`config.mk`:
```
export PLATFORM = ihp-sg13g2
export DESIGN_NAME = dff_bank_arbiter_flat
export DESIGN_NICKNAME = d
export VERILOG_FILES = /design/src/rtl/dff_bank_arbiter_pkg.sv /design/src/rtl/dff_bank_arbiter_if.sv /design/src/rtl/dff_bank_arbiter_rr_arbiter.sv /design/src/rtl/dff_bank_arbiter.sv /design/src/flat_wrapper.sv
export SDC_FILE = /design/constraint.sdc
export NUM_CORES = 1
export LEC_CHECK = 0
export ABC_AREA = 1
export BUFFER_PORTS_ARGS = -buffer_cell sg13g2_buf_4
export CAP_MARGIN = 20
export CORE_AREA = 22 22 102 105
export DETAILED_ROUTE_END_ITERATION = 8
export DIE_AREA = 0 0 124 127
export HOLD_SLACK_MARGIN = 0.08
export PLACE_DENSITY = 0.94
export SKIP_CTS_REPAIR_TIMING = 1
export SLEW_MARGIN = 0
export SYNTH_ARGS = -nofsm -noshare
export SYNTH_HDL_FRONTEND = slang
export SYNTH_SLANG_ARGS = --single-unit
export TNS_END_PERCENT = 20
```
`constraint.sdc`:
```
create_clock -name clk -period 3 [get_ports clk]
set_input_delay 0.6 -clock clk [delete_from_list [all_inputs] [get_ports clk]]
set_output_delay 0.6 -clock clk [all_outputs]
set_load 0.005 [all_outputs]
```
`src/rtl/dff_bank_arbiter_pkg.sv`:
```
// Shared opcode and state definitions for the flip-flop bank arbiter.
package dff_ctrl_pkg;

  localparam logic [1:0] OP_LOAD = 2'b00;
  localparam logic [1:0] OP_SET  = 2'b01;
  localparam logic [1:0] OP_CLR  = 2'b10;
  localparam logic [1:0] OP_NOP  = 2'b11;

  typedef enum logic [1:0] {
    ST_IDLE   = 2'b00,
    ST_DRIVE  = 2'b01,
    ST_SETTLE = 2'b10
  } state_e;

endpackage

```
`src/rtl/dff_bank_arbiter_if.sv`:
```
// Requester handshake plus flip-flop bank pins; slave = arbiter side, master = requesters/bank side.
interface dff_bank_arbiter_if #(
  parameter int WIDTH = 8,
  parameter int NREQ  = 4
);
  logic [NREQ-1:0]       req;
  logic [2*NREQ-1:0]     op;
  logic [WIDTH*NREQ-1:0] wdata;
  logic [NREQ-1:0]       gnt;
  logic [NREQ-1:0]       done;
  logic                  busy;
  logic                  err;
  logic [WIDTH-1:0]      ff_clr_n;
  logic [WIDTH-1:0]      ff_set_n;
  logic [WIDTH-1:0]      ff_d;
  logic [WIDTH-1:0]      ff_q;

  modport slave (
    input  req, op, wdata, ff_q,
    output gnt, done, busy, err, ff_clr_n, ff_set_n, ff_d
  );

  modport master (
    output req, op, wdata, ff_q,
    input  gnt, done, busy, err, ff_clr_n, ff_set_n, ff_d
  );
endinterface

```
`src/rtl/dff_bank_arbiter_rr_arbiter.sv`:
```
// Combinational round-robin picker: first requester strictly after ptr (mod NREQ) wins.
module rr_arbiter #(
  parameter int NREQ = 4,
  parameter int PW   = 2
) (
  input  logic [NREQ-1:0] req,
  input  logic [PW-1:0]   ptr,
  output logic [NREQ-1:0] grant,
  output logic [PW-1:0]   idx,
  output logic            valid
);

  logic [PW-1:0] cand_s;

  // Scan ptr+1 .. ptr+NREQ and keep the first active request.
  always_comb begin
    grant  = '0;
    idx    = '0;
    valid  = 1'b0;
    cand_s = '0;
    for (int k = 1; k <= NREQ; k++) begin
      cand_s = PW'((int'(ptr) + k) % NREQ);
      if (!valid && req[cand_s]) begin
        valid         = 1'b1;
        grant[cand_s] = 1'b1;
        idx           = cand_s;
      end else begin
        valid = valid;
      end
    end
  end

endmodule

```
`src/rtl/dff_bank_arbiter.sv`:
```
// Round-robin arbiter owning a shared D flip-flop bank; optional readback check under DFF_READBACK_EN.
module dff_bank_arbiter
  import dff_ctrl_pkg::*;
#(
  parameter int WIDTH = 8,
  parameter int NREQ  = 4
) (
  input  logic          clk,
  input  logic          clr,
  dff_bank_arbiter_if.slave bus
);

  localparam int PW = (NREQ > 1) ? $clog2(NREQ) : 1;

  state_e           state_r;
  logic [PW-1:0]    ptr_r;
  logic [PW-1:0]    idx_r;
  logic [1:0]       op_r;
  logic [WIDTH-1:0] data_r;
  logic [NREQ-1:0]  gnt_r;
  logic [NREQ-1:0]  done_r;
  logic             busy_r;

  logic [NREQ-1:0]  win_grant_s;
  logic [PW-1:0]    win_idx_s;
  logic             win_valid_s;
  logic [1:0]       op_sel_s;
  logic [WIDTH-1:0] data_sel_s;
  logic [WIDTH-1:0] clr_n_s;
  logic [WIDTH-1:0] set_n_s;
  logic [WIDTH-1:0] d_s;

  rr_arbiter #(.NREQ(NREQ), .PW(PW)) u_rr (
    .req   (bus.req),
    .ptr   (ptr_r),
    .grant (win_grant_s),
    .idx   (win_idx_s),
    .valid (win_valid_s)
  );

  // Mux the winner's opcode and load data out of the flattened request buses.
  always_comb begin
    op_sel_s   = OP_NOP;
    data_sel_s = '0;
    for (int i = 0; i < NREQ; i++) begin
      if (win_idx_s == PW'(i)) begin
        op_sel_s   = bus.op[2*i +: 2];
        data_sel_s = bus.wdata[WIDTH*i +: WIDTH];
      end else begin
        op_sel_s = op_sel_s;
      end
    end
  end

  // Control FSM with registered grant, done and busy.
  always_ff @(posedge clk or posedge clr) begin
    if (clr) begin
      state_r <= ST_IDLE;
      ptr_r   <= PW'(NREQ - 1);
      idx_r   <= '0;
      op_r    <= OP_NOP;
      data_r  <= '0;
      gnt_r   <= '0;
      done_r  <= '0;
      busy_r  <= 1'b0;
    end else begin
      case (state_r)
        ST_IDLE: begin
          done_r <= '0;
          if (win_valid_s) begin
            idx_r   <= win_idx_s;
            op_r    <= op_sel_s;
            data_r  <= data_sel_s;
            gnt_r   <= win_grant_s;
            busy_r  <= 1'b1;
            state_r <= ST_DRIVE;
          end else begin
            gnt_r  <= '0;
            busy_r <= 1'b0;
          end
        end
        ST_DRIVE: begin
          done_r  <= gnt_r;
          state_r <= ST_SETTLE;
        end
        ST_SETTLE: begin
          ptr_r   <= idx_r;
          gnt_r   <= '0;
          done_r  <= '0;
          busy_r  <= 1'b0;
          state_r <= ST_IDLE;
        end
        default: begin
          gnt_r   <= '0;
          done_r  <= '0;
          busy_r  <= 1'b0;
          state_r <= ST_IDLE;
        end
      endcase
    end
  end

  // Bank pins: clear while clr is high, drive the latched op in DRIVE, otherwise recirculate Q.
  always_comb begin
    clr_n_s = '1;
    set_n_s = '1;
    d_s     = bus.ff_q;
    if (clr) begin
      clr_n_s = '0;
      d_s     = '0;
    end else if (state_r == ST_DRIVE) begin
      case (op_r)
        OP_LOAD: d_s = data_r;
        OP_SET: begin
          set_n_s = '0;
          d_s     = '1;
        end
        OP_CLR: begin
          clr_n_s = '0;
          d_s     = '0;
        end
        OP_NOP:  d_s = bus.ff_q;
        default: d_s = bus.ff_q;
      endcase
    end else begin
      d_s = bus.ff_q;
    end
  end

  assign bus.gnt      = gnt_r;
  assign bus.done     = done_r;
  assign bus.busy     = busy_r;
  assign bus.ff_clr_n = clr_n_s;
  assign bus.ff_set_n = set_n_s;
  assign bus.ff_d     = d_s;

`ifdef DFF_READBACK_EN
  logic [WIDTH-1:0] exp_r;
  logic             err_r;

  function automatic logic [WIDTH-1:0] expected_q(input logic [1:0] opc,
                                                  input logic [WIDTH-1:0] data,
                                                  input logic [WIDTH-1:0] q);
    logic [WIDTH-1:0] val;
    val = q;
    case (opc)
      OP_LOAD: val = data;
      OP_SET:  val = '1;
      OP_CLR:  val = '0;
      OP_NOP:  val = q;
      default: val = q;
    endcase
    return val;
  endfunction

  // Capture the expected bank value in DRIVE and compare it against Q in SETTLE; err is sticky.
  always_ff @(posedge clk or posedge clr) begin
    if (clr) begin
      exp_r <= '0;
      err_r <= 1'b0;
    end else begin
      if (state_r == ST_DRIVE) begin
        exp_r <= expected_q(op_r, data_r, bus.ff_q);
      end else begin
        exp_r <= exp_r;
      end
      if ((state_r == ST_SETTLE) && (bus.ff_q != exp_r)) begin
        err_r <= 1'b1;
      end else begin
        err_r <= err_r;
      end
    end
  end

  assign bus.err = err_r;
`else
  assign bus.err = 1'b0;
`endif

endmodule

```
`src/flat_wrapper.sv`:
```
// flat-port wrapper written by rule: the top's interface ports become plain ports
module dff_bank_arbiter_flat import dff_ctrl_pkg::*;
#(
  parameter int WIDTH = 8,
  parameter int NREQ  = 4
)
  (clk, clr, bus_req, bus_op, bus_wdata, bus_ff_q, bus_gnt, bus_done, bus_busy, bus_err, bus_ff_clr_n, bus_ff_set_n, bus_ff_d);
  dff_bank_arbiter_if #(.WIDTH(WIDTH), .NREQ(NREQ)) bus_i ();
  input  logic clk;
  input  logic clr;
  input wire logic [$bits(bus_i.req)-1:0] bus_req;
  input wire logic [$bits(bus_i.op)-1:0] bus_op;
  input wire logic [$bits(bus_i.wdata)-1:0] bus_wdata;
  input wire logic [$bits(bus_i.ff_q)-1:0] bus_ff_q;
  output wire logic [$bits(bus_i.gnt)-1:0] bus_gnt;
  output wire logic [$bits(bus_i.done)-1:0] bus_done;
  output wire logic [$bits(bus_i.busy)-1:0] bus_busy;
  output wire logic [$bits(bus_i.err)-1:0] bus_err;
  output wire logic [$bits(bus_i.ff_clr_n)-1:0] bus_ff_clr_n;
  output wire logic [$bits(bus_i.ff_set_n)-1:0] bus_ff_set_n;
  output wire logic [$bits(bus_i.ff_d)-1:0] bus_ff_d;
  assign bus_i.req = bus_req;
  assign bus_i.op = bus_op;
  assign bus_i.wdata = bus_wdata;
  assign bus_i.ff_q = bus_ff_q;
  assign bus_gnt = bus_i.gnt;
  assign bus_done = bus_i.done;
  assign bus_busy = bus_i.busy;
  assign bus_err = bus_i.err;
  assign bus_ff_clr_n = bus_i.ff_clr_n;
  assign bus_ff_set_n = bus_i.ff_set_n;
  assign bus_ff_d = bus_i.ff_d;
  dff_bank_arbiter #(.WIDTH(WIDTH), .NREQ(NREQ)) u_core (.clk(clk), .clr(clr), .bus(bus_i));
endmodule
```
# --- Yosys cells after proc, flatten, opt, wreduce, memory -nomap -nowiden ---
# Index checks and enable logic that the tools add are counted.
classes:
  addsub: 4
  magnitude_cmp: 8
  n_eq_ne: 9
  muxes: 52
  n_bitwise: 3
  reduce_logical: 14
op_table:
  columns: ["operator", "count"]
  rows:
  - ["8-bit two-way mux", 12]
  - ["8-bit case mux with 4 select lines", 1]
  - ["4-bit two-way mux", 6]
  - ["2-bit two-way mux", 9]
  - ["1-bit two-way mux", 13]
  - ["2-bit by 3-bit less-than comparator with 1-bit output, second input constant", 4]
  - ["4-bit bitwise OR", 3]
  - ["2-bit equality test, second input constant", 5]
  - ["1-bit binary-select mux with 2-bit select", 4]
  - ["1-bit demux with 2-bit select", 4]
  - ["2-bit by 1-bit greater-or-equal comparator with 1-bit output, second input constant", 4]
  - ["4-bit case mux with 2 select lines", 1]
  - ["1-bit logical AND", 7]
  - ["2-bit by 1-bit equality test with 1-bit output, second input constant", 3]
  - ["2-bit logical NOT", 3]
  - ["2-bit by 1-bit adder with 2-bit output, second input constant", 2]
  - ["2-bit adder, second input constant", 2]
  - ["2-bit case mux with 2 select lines", 1]
  - ["1-bit logical NOT", 3]
  - ["2-bit != test, second input constant", 1]
  - ["1-bit case mux with 2 select lines", 1]
  - ["2-bit AND reduction", 1]
totals:
  ff_bits: 25
  input_bits: 54
  elab_cells: 98

# --- Depth between registers and ports, before layout ---
# Gate-level depths: netlist (run 1).
depth:
  word_depth: 18
  ltp_mapped: 17
  depth_no_buf: 15

# --- Hierarchy ---
# Synthesis (run 1) repeated with hierarchy kept, for this count alone.
hier_totals:
  cells_unflattened: 291
  area_unflattened_um2: 3469.1
by_module_without_submodules:
  columns: ["module", "instances", "cells_each", "area_each_um2", "seq_area_each_um2"]
  rows:
  - ["dff_bank_arbiter", 1, 214, 2763.3, 1224.7]
  - ["rr_arbiter", 1, 77, 705.8, 0.0]

# --- Worst setup path after synthesis (run 1) ---
# Ideal clock, no wire load.
synth_path:
  kind: "input-to-output"
  start: "input clr"
  end: "output bus_ff_set_n[1]"
  t_arrival_ns: 1.603
  required_ns: 2.400
  setup_slack_ns: 0.797
  cell_stages: 4
  n_path_buf: 2
  cell_sequence: "buf_1 > inv_1 > nand3_1 > buf_1"
synth_between:
  elab_chain_cells: 1
synth_lines:
  columns: ["element", "line_no", "source"]
  rows:
  - ["start, declared", "flat_wrapper.sv:10", "input logic clr;"]
  - ["8-bit two-way mux", "dff_bank_arbiter.sv:108", "if (clr) begin"]
  - ["end, declared", "flat_wrapper.sv:20", "output wire logic [$bits(bus_i.ff_set_n)-1:0] bus_ff_set_n;"]
# Every way passes these cells.

# --- Final worst setup path (run 1) ---
layout_path:
  start: "register u_core.state_r[0]"
  end: "output bus_ff_d[7]"
layout_between:
  elab_chain_cells: 3
layout_lines:
  columns: ["element", "line_no", "source"]
  rows:
  - ["start, declared", "dff_bank_arbiter.sv:15", "state_e state_r;"]
  - ["start signal, assigned", "dff_bank_arbiter.sv:58", "state_r <= ST_IDLE;"]
  - ["start signal, assigned", "dff_bank_arbiter.sv:76", "state_r <= ST_DRIVE;"]
  - ["start signal, assigned", "dff_bank_arbiter.sv:84", "state_r <= ST_SETTLE;"]
  - ["2-bit by 1-bit equality test with 1-bit output", "dff_bank_arbiter.sv:111", "end else if (state_r == ST_DRIVE) begin"]
  - ["8-bit two-way mux", "dff_bank_arbiter.sv:111", null]
  - ["8-bit two-way mux", "dff_bank_arbiter.sv:108", null]
  - ["end, declared", "flat_wrapper.sv:21", "output wire logic [$bits(bus_i.ff_d)-1:0] bus_ff_d;"]
# Every way passes these cells.

==> results.py, run 1 <==
metrics = {
    "floorplanning": {
        "die_w_um": 124,
        "start_util": 0.5304,
        "placementRows": 21,
        "fp.dieH_um": 127,
        "tapCellCount": 0,
        "die_area_um2": 15750,
        "core_area_um2": 6325,
        "pin_count": 88,
    },
    "sta": {
        "tightest_slew_ns": 0.3308,
        "rsz0062_at_grt": "no",
        "fmaxAchievable_ghz": 0.5016,
        "post-route-min-period_ns": 1.993,
        "slew_headroom": 0.8681,
        "period_share": 0.6645,
        "setup_viol": 0,
        "slew_violations": 0,
        "hold_viol": 0,
        "drv_fanout": 0,
        "skew_ns": 0.003703,
        "finalSetupTns_ns": 0,
    },
    "outcome": {
        "status": "complete, no violations",
    },
    "placement": {
        "dpl-instance-area_um2": 4440,
        "io_buffer_count": 86,
        "dp_cells": 344,
        "hpwl_um": 7191,
        "gp_congestion": 0.5616,
    },
    "detailed_routing": {
        "postRouteAntennaNets": 0,
        "wl_metal4_um": 242,
        "dr.pass1.iters": 4,
        "drc": 0,
        "wl_per_cell_um": 23.78,
        "drtIter0Drc": 96,
        "wl_metal2_um": 4534,
        "metal3_length_um": 3593,
        "drt_wl_total_um": 8370,
        "post_drt_via_cell_ratio": 5.460,
        "num_vias": 1922,
    },
    "yosys": {
        "synth_top_area_frac": 0.3651,
        "synthTopCellsByArea": "dfrbpq_1 (37%), nand2_1 (13%), a21oi_1 (7.8%), nor2_1 (7.1%), nand2_2 (4.2%)",
        "ys_warn_count": 1,
        "synth-seq-area-share": 0.3651,
        "yosys.cell_types.count": 29,
        "syn_area_per_cell_um2": 12.61,
        "synth-seq-cells": 25,
        "synth_nets": 320,
        "syn-cell-area_um2": 3355,
        "yosys.area.top_type": "dfrbpq_1",
        "netlist_instances": 266,
    },
    "critical_path": {
        "crit_path_start": "u_core.state_r[0]$_DFFE_PP0P_",
        "path_cells": "inv_1 -> nor2_1 -> inv_1 -> nor2_2 -> buf_1 -> nor2_1 -> nand2_1 -> a21oi_1 -> buf_4",
        "startpoint_type": "flip-flop",
        "r2r-end": "u_core.data_r[6]$_DFFE_PP0P_",
        "crit_fanout": 8,
        "crit_type": "reg -> out",
        "cp_data_arrival_time_ns": 1.39,
        "critPathMaxStageDelay_ns": 0.26,
        "regToRegSetupSlack_ns": 1.04,
        "critPathCapture": "bus_ff_d[7]",
        "reg2regPathDepth": 17,
        "r2r_start": "u_core.ptr_r[0]$_DFFE_PP1P_",
        "crit_required_ns": 2.40,
        "cp-end-kind": "output port",
        "cpMaxStageDelayCell": "nor2_1",
    },
    "pwr": {
        "p_leak_uw": 0.1477,
        "swShare": 0.3971,
        "p_sw_uw": 797.6,
        "p_clk_frac": 0.066,
        "p_int_uw": 1211,
        "total_power_uw": 2008,
        "p_comb_frac": 0.578,
        "ir_drop_v": 0.01080,
        "power.density_nw_per_um2": 443.5,
        "pwr-share-seq": 0.355,
    },
    "hold_path": {
        "hold_path.class": "reg -> reg",
    },
    "clock_network": {
        "clock_latency_ns": 0.19,
        "cts_buffer_depth": 2,
        "htreeDepth": 2,
        "numCtsBuffers": 5,
        "cts-root-buf": "buf_4",
        "clkSinkCount": 25,
        "clk_pin_slew_worst_paths_ns": 0.05,
        "cts_tree": "done",
    },
    "finish": {
        "drive_above_1_share": 0.3438,
        "fin_cells": 352,
        "layout_common_cells": "buf_4 (91), nand2_1 (58), nor2_1 (33), a21oi_1 (29), dfrbpq_1 (25)",
        "synthToLayoutAreaGrowth_pct": 34.99,
        "final_util": 0.7160,
        "finalNetCount": 405,
        "diodes": 0,
        "layout_commonest_cell": "buf_4",
        "final_area_um2": 4529,
    },
    "global_route": {
        "antenna_found_initial": 0,
        "grt_max_degree": 9,
        "grt_pass1_wl_um": 13060,
        "grtUsageTotal": 0.07510,
        "grt_pass1_vias": 1919,
        "grt_overflow_total": 0,
    },
    "flow_run": {
        "cap_viol_max_count": 0,
    },
}
[critical path, delay by kind of cell (launching register included)]
family,cells,cell delay (ns)
flip-flops,1,0.18
buffers and inverters,4,0.41
AO/OA/AOI/OAI,1,0.11
AND/OR/NAND/NOR,4,0.49
[power by group through the flow]
stage          Sequential, uW  Combinational, uW  Clock (uW)
2_1_floorplan             702                893           0
3_3_place_gp              715               1110           0
3_5_place_dp              718               1150           0
4_1_cts                   714               1160         137
5_1_grt                   724               1300         150
6_report                  714               1160         133
[layer usage]
metal	global-route usage	share of wire	up-vias
Metal3	0.1096	0.43	45
Metal2	0.2041	0.54	859
Metal1	-	-	1018
Metal5	0	0	-
Metal4	0	0.029	0
[kinds of logic (layout without fill, tap and decap cells)]
family                    Yosys count  count (layout)  share of synthesized area
xor gates and xnor gates            2               2                   0.008653
AOI/OAI and AO/OA                  49              49                     0.1406
buffers and inverters              44             130                     0.1222
and+or+nand+nor                   144             144                     0.3553
DFF                                25              25                     0.3651
muxes                               1               1                   0.005949
other                               1               1                   0.002163
[state kept, by name, indices dropped and copies added (netlist names)]
register / flops
u_core.op_r: 2
u_core.bus.busy: 1
u_core.ptr_r: 2
u_core.state_r: 2
u_core.idx_r: 2
u_core.data_r: 8
u_core.bus.gnt: 4
u_core.bus.done: 4
[metrics by stage]
| stage | hold WS [ns] | setup WS (ns) |
|---|---|---|
| 2_1_floorplan | 0.2571 | 0.7967 |
| 3_3_place_gp | 0.2747 | 1.101 |
| 3_5_place_dp | 0.2792 | 1.035 |
| 4_1_cts | 0.2905 | 0.9942 |
| 5_1_grt | 0.3160 | 0.8368 |
| 6_report | 0.2882 | 1.007 |
[Yosys cell counts]
master,instances
xnor2_1,1
inv_8,1
nand2_1,58
nand2b_1,4
buf_1,17
buf_16,1
mux2_2,1
buf_2,1
a21oi_1,29
a21o_1,4
inv_1,16
nor3_2,1
inv_2,3
nor2b_1,13
nand3_1,12
nor3_1,2
nor2_1,33
dfrbpq_1,25
a22oi_1,1
nor2b_2,1
nor2_2,6
xor2_1,1
nand2_2,13
a21oi_2,2
tielo,1
inv_4,1
nand2b_2,1
buf_8,4
o21ai_1,13
[final cells by class]
class,count,area [um2]
fill,319,1796
clock buffer,5,72.58
multi-input combinational,196,1713
tie,1,7.258
inverter,21,137.9
timing repair buffer,101,1357
clock inverter,3,16.33
sequential,25,1225
[worst min-delay path by stage]
stage | start | end | slack, ns | cells past startpoint
2_1_floorplan | u_core.idx_r[0]$_DFFE_PP0P_ | u_core.ptr_r[0]$_DFFE_PP1P_ | 0.26 | 1
3_3_place_gp | u_core.idx_r[1]$_DFFE_PP0P_ | u_core.ptr_r[1]$_DFFE_PP1P_ | 0.27 | 1
3_5_place_dp | u_core.idx_r[0]$_DFFE_PP0P_ | u_core.ptr_r[0]$_DFFE_PP1P_ | 0.28 | 1
4_1_cts | u_core.idx_r[0]$_DFFE_PP0P_ | u_core.ptr_r[0]$_DFFE_PP1P_ | 0.29 | 1
5_1_grt | u_core.bus.gnt[1]$_DFFE_PP0N_ | u_core.bus.done[1]$_DFF_PP0_ | 0.32 | 1
6_report | u_core.idx_r[0]$_DFFE_PP0P_ | u_core.ptr_r[0]$_DFFE_PP1P_ | 0.29 | 1
Power figures use the tool's default switching activity.
==> run 2, diff against run 1 <==
--- a/config.mk
+++ b/config.mk
@@ -8,11 +8,11 @@
 export ABC_AREA = 1
 export BUFFER_PORTS_ARGS = -buffer_cell sg13g2_buf_4
 export CAP_MARGIN = 20
-export CORE_AREA = 22 22 102 105
+export CORE_AREA = 22 22 110 113
 export DETAILED_ROUTE_END_ITERATION = 8
-export DIE_AREA = 0 0 124 127
+export DIE_AREA = 0 0 132 135
 export HOLD_SLACK_MARGIN = 0.08
-export PLACE_DENSITY = 0.94
+export PLACE_DENSITY = 0.84
 export SKIP_CTS_REPAIR_TIMING = 1
 export SLEW_MARGIN = 0
 export SYNTH_ARGS = -nofsm -noshare
==> constraint.sdc (replaced) <==
create_clock -name clk -period 1.6 [get_ports clk]
set_input_delay 0.32 -clock clk [delete_from_list [all_inputs] [get_ports clk]]
set_output_delay 0.32 -clock clk [all_outputs]
set_load 0.005 [all_outputs]
==> run 2 against run 1 <==
  * Global-route usage is 0.91 points lower
  * Core utilization fell by 10 points
  * First-iteration DRC count increased by 11%
  * Critical endpoint is now u_core.op_r[1]$_DFFE_PP1P_
  * Largest cell class unchanged
  * Largest power group unchanged
  * Highest routed layer unchanged
==> results.py, run 2 (synthesis results as in run 1) <==
metrics = {
    "clock_network": {
        "cts-root-buf": "buf_4",
        "clock_latency_ns": 0.19,
        "cts_buffer_depth": 2,
        "numCtsBuffers": 5,
        "htreeDepth": 2,
        "cts_tree": "done",
        "clkSinkCount": 25,
        "clk_pin_slew_worst_paths_ns": 0.05,
    },
    "pwr": {
        "total_power_uw": 4052,
        "power.density_nw_per_um2": 867.0,
        "p_leak_uw": 0.2208,
        "ir_drop_v": 0.01006,
    },
    "placement": {
        "io_buffer_count": 86,
        "gp_congestion": 0.5973,
        "hpwl_um": 7471,
    },
    "detailed_routing": {
        "metal3_length_um": 3845,
        "drt_wl_total_um": 8737,
        "drtIter0Drc": 107,
        "wl_metal4_um": 166,
        "postRouteAntennaNets": 0,
        "drc": 0,
        "wl_per_cell_um": 24.34,
        "dr.pass1.iters": 4,
        "dr.max_layer_used": "Metal4",
        "wl_metal2_um": 4726,
        "post_drt_via_cell_ratio": 5.329,
        "num_vias": 1913,
    },
    "global_route": {
        "grt_max_degree": 9,
        "grt_overflow_total": 0,
        "antenna_found_initial": 0,
        "grtUsageTotal": 0.06596,
        "grt_pass1_vias": 1982,
        "grt_pass1_wl_um": 13130,
    },
    "sta": {
        "slew_violations": 0,
        "setup_viol": 0,
        "period_share": 0.9584,
        "tightest_slew_ns": 0.3230,
        "skew_ns": 0.004908,
        "slew_headroom": 0.8712,
        "drv_fanout": 0,
        "hold_viol": 0,
        "post-route-min-period_ns": 1.533,
        "fmaxAchievable_ghz": 0.6521,
    },
    "finish": {
        "top_register": "u_core.data_r",
        "diodes": 0,
        "synthToLayoutAreaGrowth_pct": 39.32,
        "drive_above_1_share": 0.3900,
        "final_util": 0.6120,
        "largest_reg_flops": 8,
        "finalNetCount": 412,
        "layout_common_cells": "buf_4 (91), nand2_1 (55), nor2_1 (30), a21oi_1 (29), dfrbpq_1 (23)",
        "layout_commonest_cell": "buf_4",
    },
    "critical_path": {
        "startpoint_type": "flip-flop",
        "cp-end-kind": "flip-flop",
        "path_cells": "inv_8 -> nand2_1 -> nand2_2 -> nand2_1 -> nand3_1 -> buf_1 -> nor3_2 -> nor2_2 -> inv_2 -> nand2_2 -> inv_4 -> buf_2 -> a21oi_1 -> nand2_2 -> a21oi_2",
        "crit_fanout": 8,
        "cpMaxStageDelayCell": "dfrbpq_2",
        "cpMostUsedCell": "nand2_2",
        "worst-path-buf-inv": 5,
        "crit_required_ns": 1.68,
        "critPathMaxStageDelay_ns": 0.26,
        "path_delay_family": "simple AND/OR/NAND/NOR gates",
        "cp_data_arrival_time_ns": 1.61,
        "crit_type": "reg -> reg",
    },
    "hold_path": {
        "hold_path.class": "reg -> reg",
    },
    "outcome": {
        "status": "complete, no violations",
    },
    "flow_run": {
        "cap_viol_max_count": 0,
    },
    "floorplanning": {
        "core_area_um2": 7637,
        "placementRows": 23,
        "pin_count": 88,
        "die_area_um2": 17820,
        "die_w_um": 132,
        "tapCellCount": 0,
        "start_util": 0.4393,
        "fp.dieH_um": 135,
    },
}
-- run 2: changes by cell type in the layout (fill, tap and decap cells not counted), sizes merged --
cell / delta
buf: +7
-- run 2: per-stage QoR --
step / hold slack, ns / cell area [um2] / setup TNS (ns) / worst slack (ns) / std cells
global placement: 0.2711 / 4514 / 0 / 0.05470 / 347
floorplan: 0.2571 / 3357 / 0 / 0.2059 / 266
CTS: 0.2957 / 4603 / -0.2881 / -0.03741 / 355
finish: 0.2947 / 4674 / 0 / 0.06656 / 359
global route: 0.3025 / 4674 / -0.1703 / -0.03608 / 359
detailed placement: 0.2807 / 4514 / -0.02455 / -0.02455 / 347
-- run 2: worst paths after layout --
check	start	end	slack, ns	cells past startpoint
worst min-delay path	u_core.bus.gnt[2]$_DFFE_PP0N_	u_core.bus.done[2]$_DFF_PP0_	0.29	1
worst min register to register	u_core.bus.gnt[2]$_DFFE_PP0N_	u_core.bus.done[2]$_DFF_PP0_	0.29	1
worst max register to register	u_core.ptr_r[0]$_DFFE_PP1P_	u_core.op_r[1]$_DFFE_PP1P_	0.07	15
min in group asynchronous	clr	u_core.bus.gnt[1]$_DFFE_PP0N_	0.36	2
max in group asynchronous	clr	u_core.data_r[6]$_DFFE_PP0P_	0.94	3
worst max-delay path	u_core.ptr_r[0]$_DFFE_PP1P_	u_core.op_r[1]$_DFFE_PP1P_	0.07	15
-- run 2: final cells by class --
type | count | area [um2]
flip-flops and latches | 25 | 1228
repair buffers | 108 | 1466
clock inverters | 3 | 16.33
inverters | 21 | 141.5
tie cells | 1 | 7.258
fillers | 431 | 2963
clock buffers | 5 | 72.58
multi-input cells | 196 | 1742
-- run 2: per-layer routing --
metal   global-route usage  vias to the layer above
Metal2              0.1695                      847
Metal1                   -                     1033
Metal5                   0                        -
Metal3              0.1033                       33
Metal4                   0                        0
-- run 2: worst reg2reg max path, stage delays in order (launching register included) --
cell	delay [ns]
dfrbpq_2	0.26
inv_8	0.05
nand2_1	0.06
nand2_2	0.06
nand2_1	0.07
nand3_1	0.17
buf_1	0.12
nor3_2	0.09
nor2_2	0.07
inv_2	0.04
nand2_2	0.10
inv_4	0.07
buf_2	0.10
a21oi_1	0.05
nand2_2	0.05
a21oi_2	0.05
-- run 2: power breakdown --
part	switching (uW)	internal [uW]
registers	120	1240
logic	1330	1090
clock network	140	121
==> run 3, diff against run 2 <==
--- a/config.mk
+++ b/config.mk
@@ -8,11 +8,11 @@
 export ABC_AREA = 1
 export BUFFER_PORTS_ARGS = -buffer_cell sg13g2_buf_4
 export CAP_MARGIN = 20
-export CORE_AREA = 22 22 110 113
+export CORE_AREA = 22 22 135 93
 export DETAILED_ROUTE_END_ITERATION = 8
-export DIE_AREA = 0 0 132 135
+export DIE_AREA = 0 0 157 115
 export HOLD_SLACK_MARGIN = 0.08
-export PLACE_DENSITY = 0.84
+export PLACE_DENSITY = 0.85
 export SKIP_CTS_REPAIR_TIMING = 1
 export SLEW_MARGIN = 0
 export SYNTH_ARGS = -nofsm -noshare
==> run 3 against run 2 <==
  * Register-to-register slack improved by 0.02 ns
  * Final area grew 2.4%
  * Worst setup slack better by 0.017 ns
  * Non-clock buffer count is 14 higher
  * Sequential share of layout area fell by 0.62 points
  * Sequential cell count unchanged
  * Routed wire length is 2.6% higher
  * Via count rose by 2.7%
  * Critical path type unchanged
  * Critical endpoint is now u_core.data_r[4]$_DFFE_PP0P_
==> results.py, run 3 (synthesis results as in run 1) <==
metrics = {
    "critical_path": {
        "crit_type": "reg -> reg",
        "cp-end-kind": "flip-flop",
        "crit_fanout": 8,
        "cp_data_arrival_time_ns": 1.60,
        "startpoint_type": "flip-flop",
        "critPathMaxStageDelay_ns": 0.27,
        "crit_required_ns": 1.68,
        "cpMaxStageDelayCell": "dfrbpq_2",
        "path_cells": "inv_8 -> nand2_2 -> nand2_1 -> inv_1 -> nand2_1 -> nand2_2 -> nor2_2 -> nand2_1 -> nand2_2 -> nand2_1 -> nand2_2 -> buf_8 -> a21oi_1 -> nor2b_1 -> nor2_1",
    },
    "placement": {
        "gp_congestion": 0.5973,
        "dp_cells": 348,
        "hpwl_um": 7453,
        "io_buffer_count": 86,
    },
    "clock_network": {
        "cts_buffer_depth": 2,
        "htreeDepth": 2,
        "numCtsBuffers": 5,
        "clk_pin_slew_worst_paths_ns": 0.04,
        "clock_latency_ns": 0.19,
        "cts_tree": "done",
        "cts-root-buf": "buf_4",
        "clkSinkCount": 25,
    },
    "finish": {
        "largest_reg_flops": 8,
        "fillers": 399,
        "layout_commonest_cell": "buf_4",
        "diodes": 0,
        "layout_common_cells": "buf_4 (92), nand2_1 (53), nor2_1 (31), buf_1 (30), a21oi_1 (28)",
        "synthToLayoutAreaGrowth_pct": 42.67,
        "drive_above_1_share": 0.3753,
        "top_register": "u_core.data_r",
        "fin_cells": 373,
        "finalNetCount": 426,
    },
    "sta": {
        "hold_viol": 0,
        "skew_ns": 0.001566,
        "slew_violations": 0,
        "period_share": 0.9477,
        "rsz0062_at_grt": "yes",
        "slew_headroom": 0.8625,
        "fmaxAchievable_ghz": 0.6595,
        "drv_fanout": 0,
        "finalHoldWorstSlack_ns": 0.2816,
        "setup_viol": 0,
        "tightest_slew_ns": 0.3447,
        "post-route-min-period_ns": 1.516,
    },
    "global_route": {
        "grt_overflow_total": 0,
        "grt_pass1_vias": 2027,
        "grt_pass1_wl_um": 13200,
        "grtUsageTotal": 0.06650,
        "antenna_found_initial": 0,
        "grt_max_degree": 9,
    },
    "detailed_routing": {
        "drc": 0,
        "drtIter0Drc": 118,
        "post_drt_via_cell_ratio": 5.265,
        "dr.pass1.iters": 5,
        "postRouteAntennaNets": 0,
        "wl_per_cell_um": 24.04,
        "num_vias": 1964,
        "drt_wl_total_um": 8968,
    },
    "hold_path": {
        "hold_path.class": "reg -> reg",
    },
    "floorplanning": {
        "die_area_um2": 18060,
        "fp.dieH_um": 115,
        "tapCellCount": 0,
        "pin_count": 88,
        "core_area_um2": 7675,
        "start_util": 0.4371,
        "placementRows": 18,
        "die_w_um": 157,
    },
    "flow_run": {
        "cap_viol_max_count": 0,
    },
    "outcome": {
        "status": "complete, no violations",
    },
}
run 3: cell types whose count changed in the layout (fill, tap and decap cells not counted):
cell	change
nor2_1	+1
a21oi_1	-1
nor2_2	-1
buf_1	+16
a21oi_2	+1
nand2_2	+2
buf_2	-3
nand2_1	-2
buf_4	+1
run 3: area by class of cell:
cell class	instances	area (um2)	share of cell area
tie	1	7.258	0.001516
sequential	25	1228	0.2566
multi-input combinational	196	1751	0.3658
clock inverter	3	16.33	0.003412
clock buffer	5	72.58	0.01516
timing repair buffer	122	1569	0.3279
inverter	21	141.5	0.02957
run 3: layer usage:
layer | routed length, um | global-route usage
Metal4 | 183 | 0
Metal3 | 4894 | 0.1277
Metal2 | 3890 | 0.1391
Metal5 | 0 | 0
run 3: worst paths after layout:
check                                            start                            to  slack (ns)  cells after the start
setup / recovery           u_core.ptr_r[0]$_DFFE_PP1P_  u_core.data_r[4]$_DFFE_PP0P_        0.08                     15
hold / removal             u_core.idx_r[1]$_DFFE_PP0P_   u_core.ptr_r[1]$_DFFE_PP1P_        0.28                      1
setup reg to reg           u_core.ptr_r[0]$_DFFE_PP1P_  u_core.data_r[4]$_DFFE_PP0P_        0.08                     15
hold reg to reg            u_core.idx_r[1]$_DFFE_PP0P_   u_core.ptr_r[1]$_DFFE_PP1P_        0.28                      1
max in group asynchronous                          clr   u_core.bus.busy$_DFFE_PP0N_        0.78                      4
min in group asynchronous                          clr  u_core.data_r[4]$_DFFE_PP0P_        0.37                      2
run 3: through the flow:
stage                     area [um2]  setup slack, ns   TNS, ns    util
after detailed placement        4520         -0.01946  -0.03779  0.5889
final                           4786          0.08370         0  0.6236
after global routing            4786         -0.05322   -0.2718  0.6236
after CTS                       4609         -0.02488  -0.05128  0.6005
after floorplan                 3357           0.2059         0       -
after global placement          4520          0.05489         0  0.5889
run 3: critical path, delay by kind of cell (launching register included):
kind	cells	cell delay, ns
buffers and inverters	3	0.22
flip-flops	1	0.27
AND/OR/NAND/NOR	11	0.85
AO/OA/AOI/OAI	1	0.07
Power of run 3 is left out: the tool's default activity adds up to more than one toggle a clock period on the data nets, which glitch-free logic cannot reach.
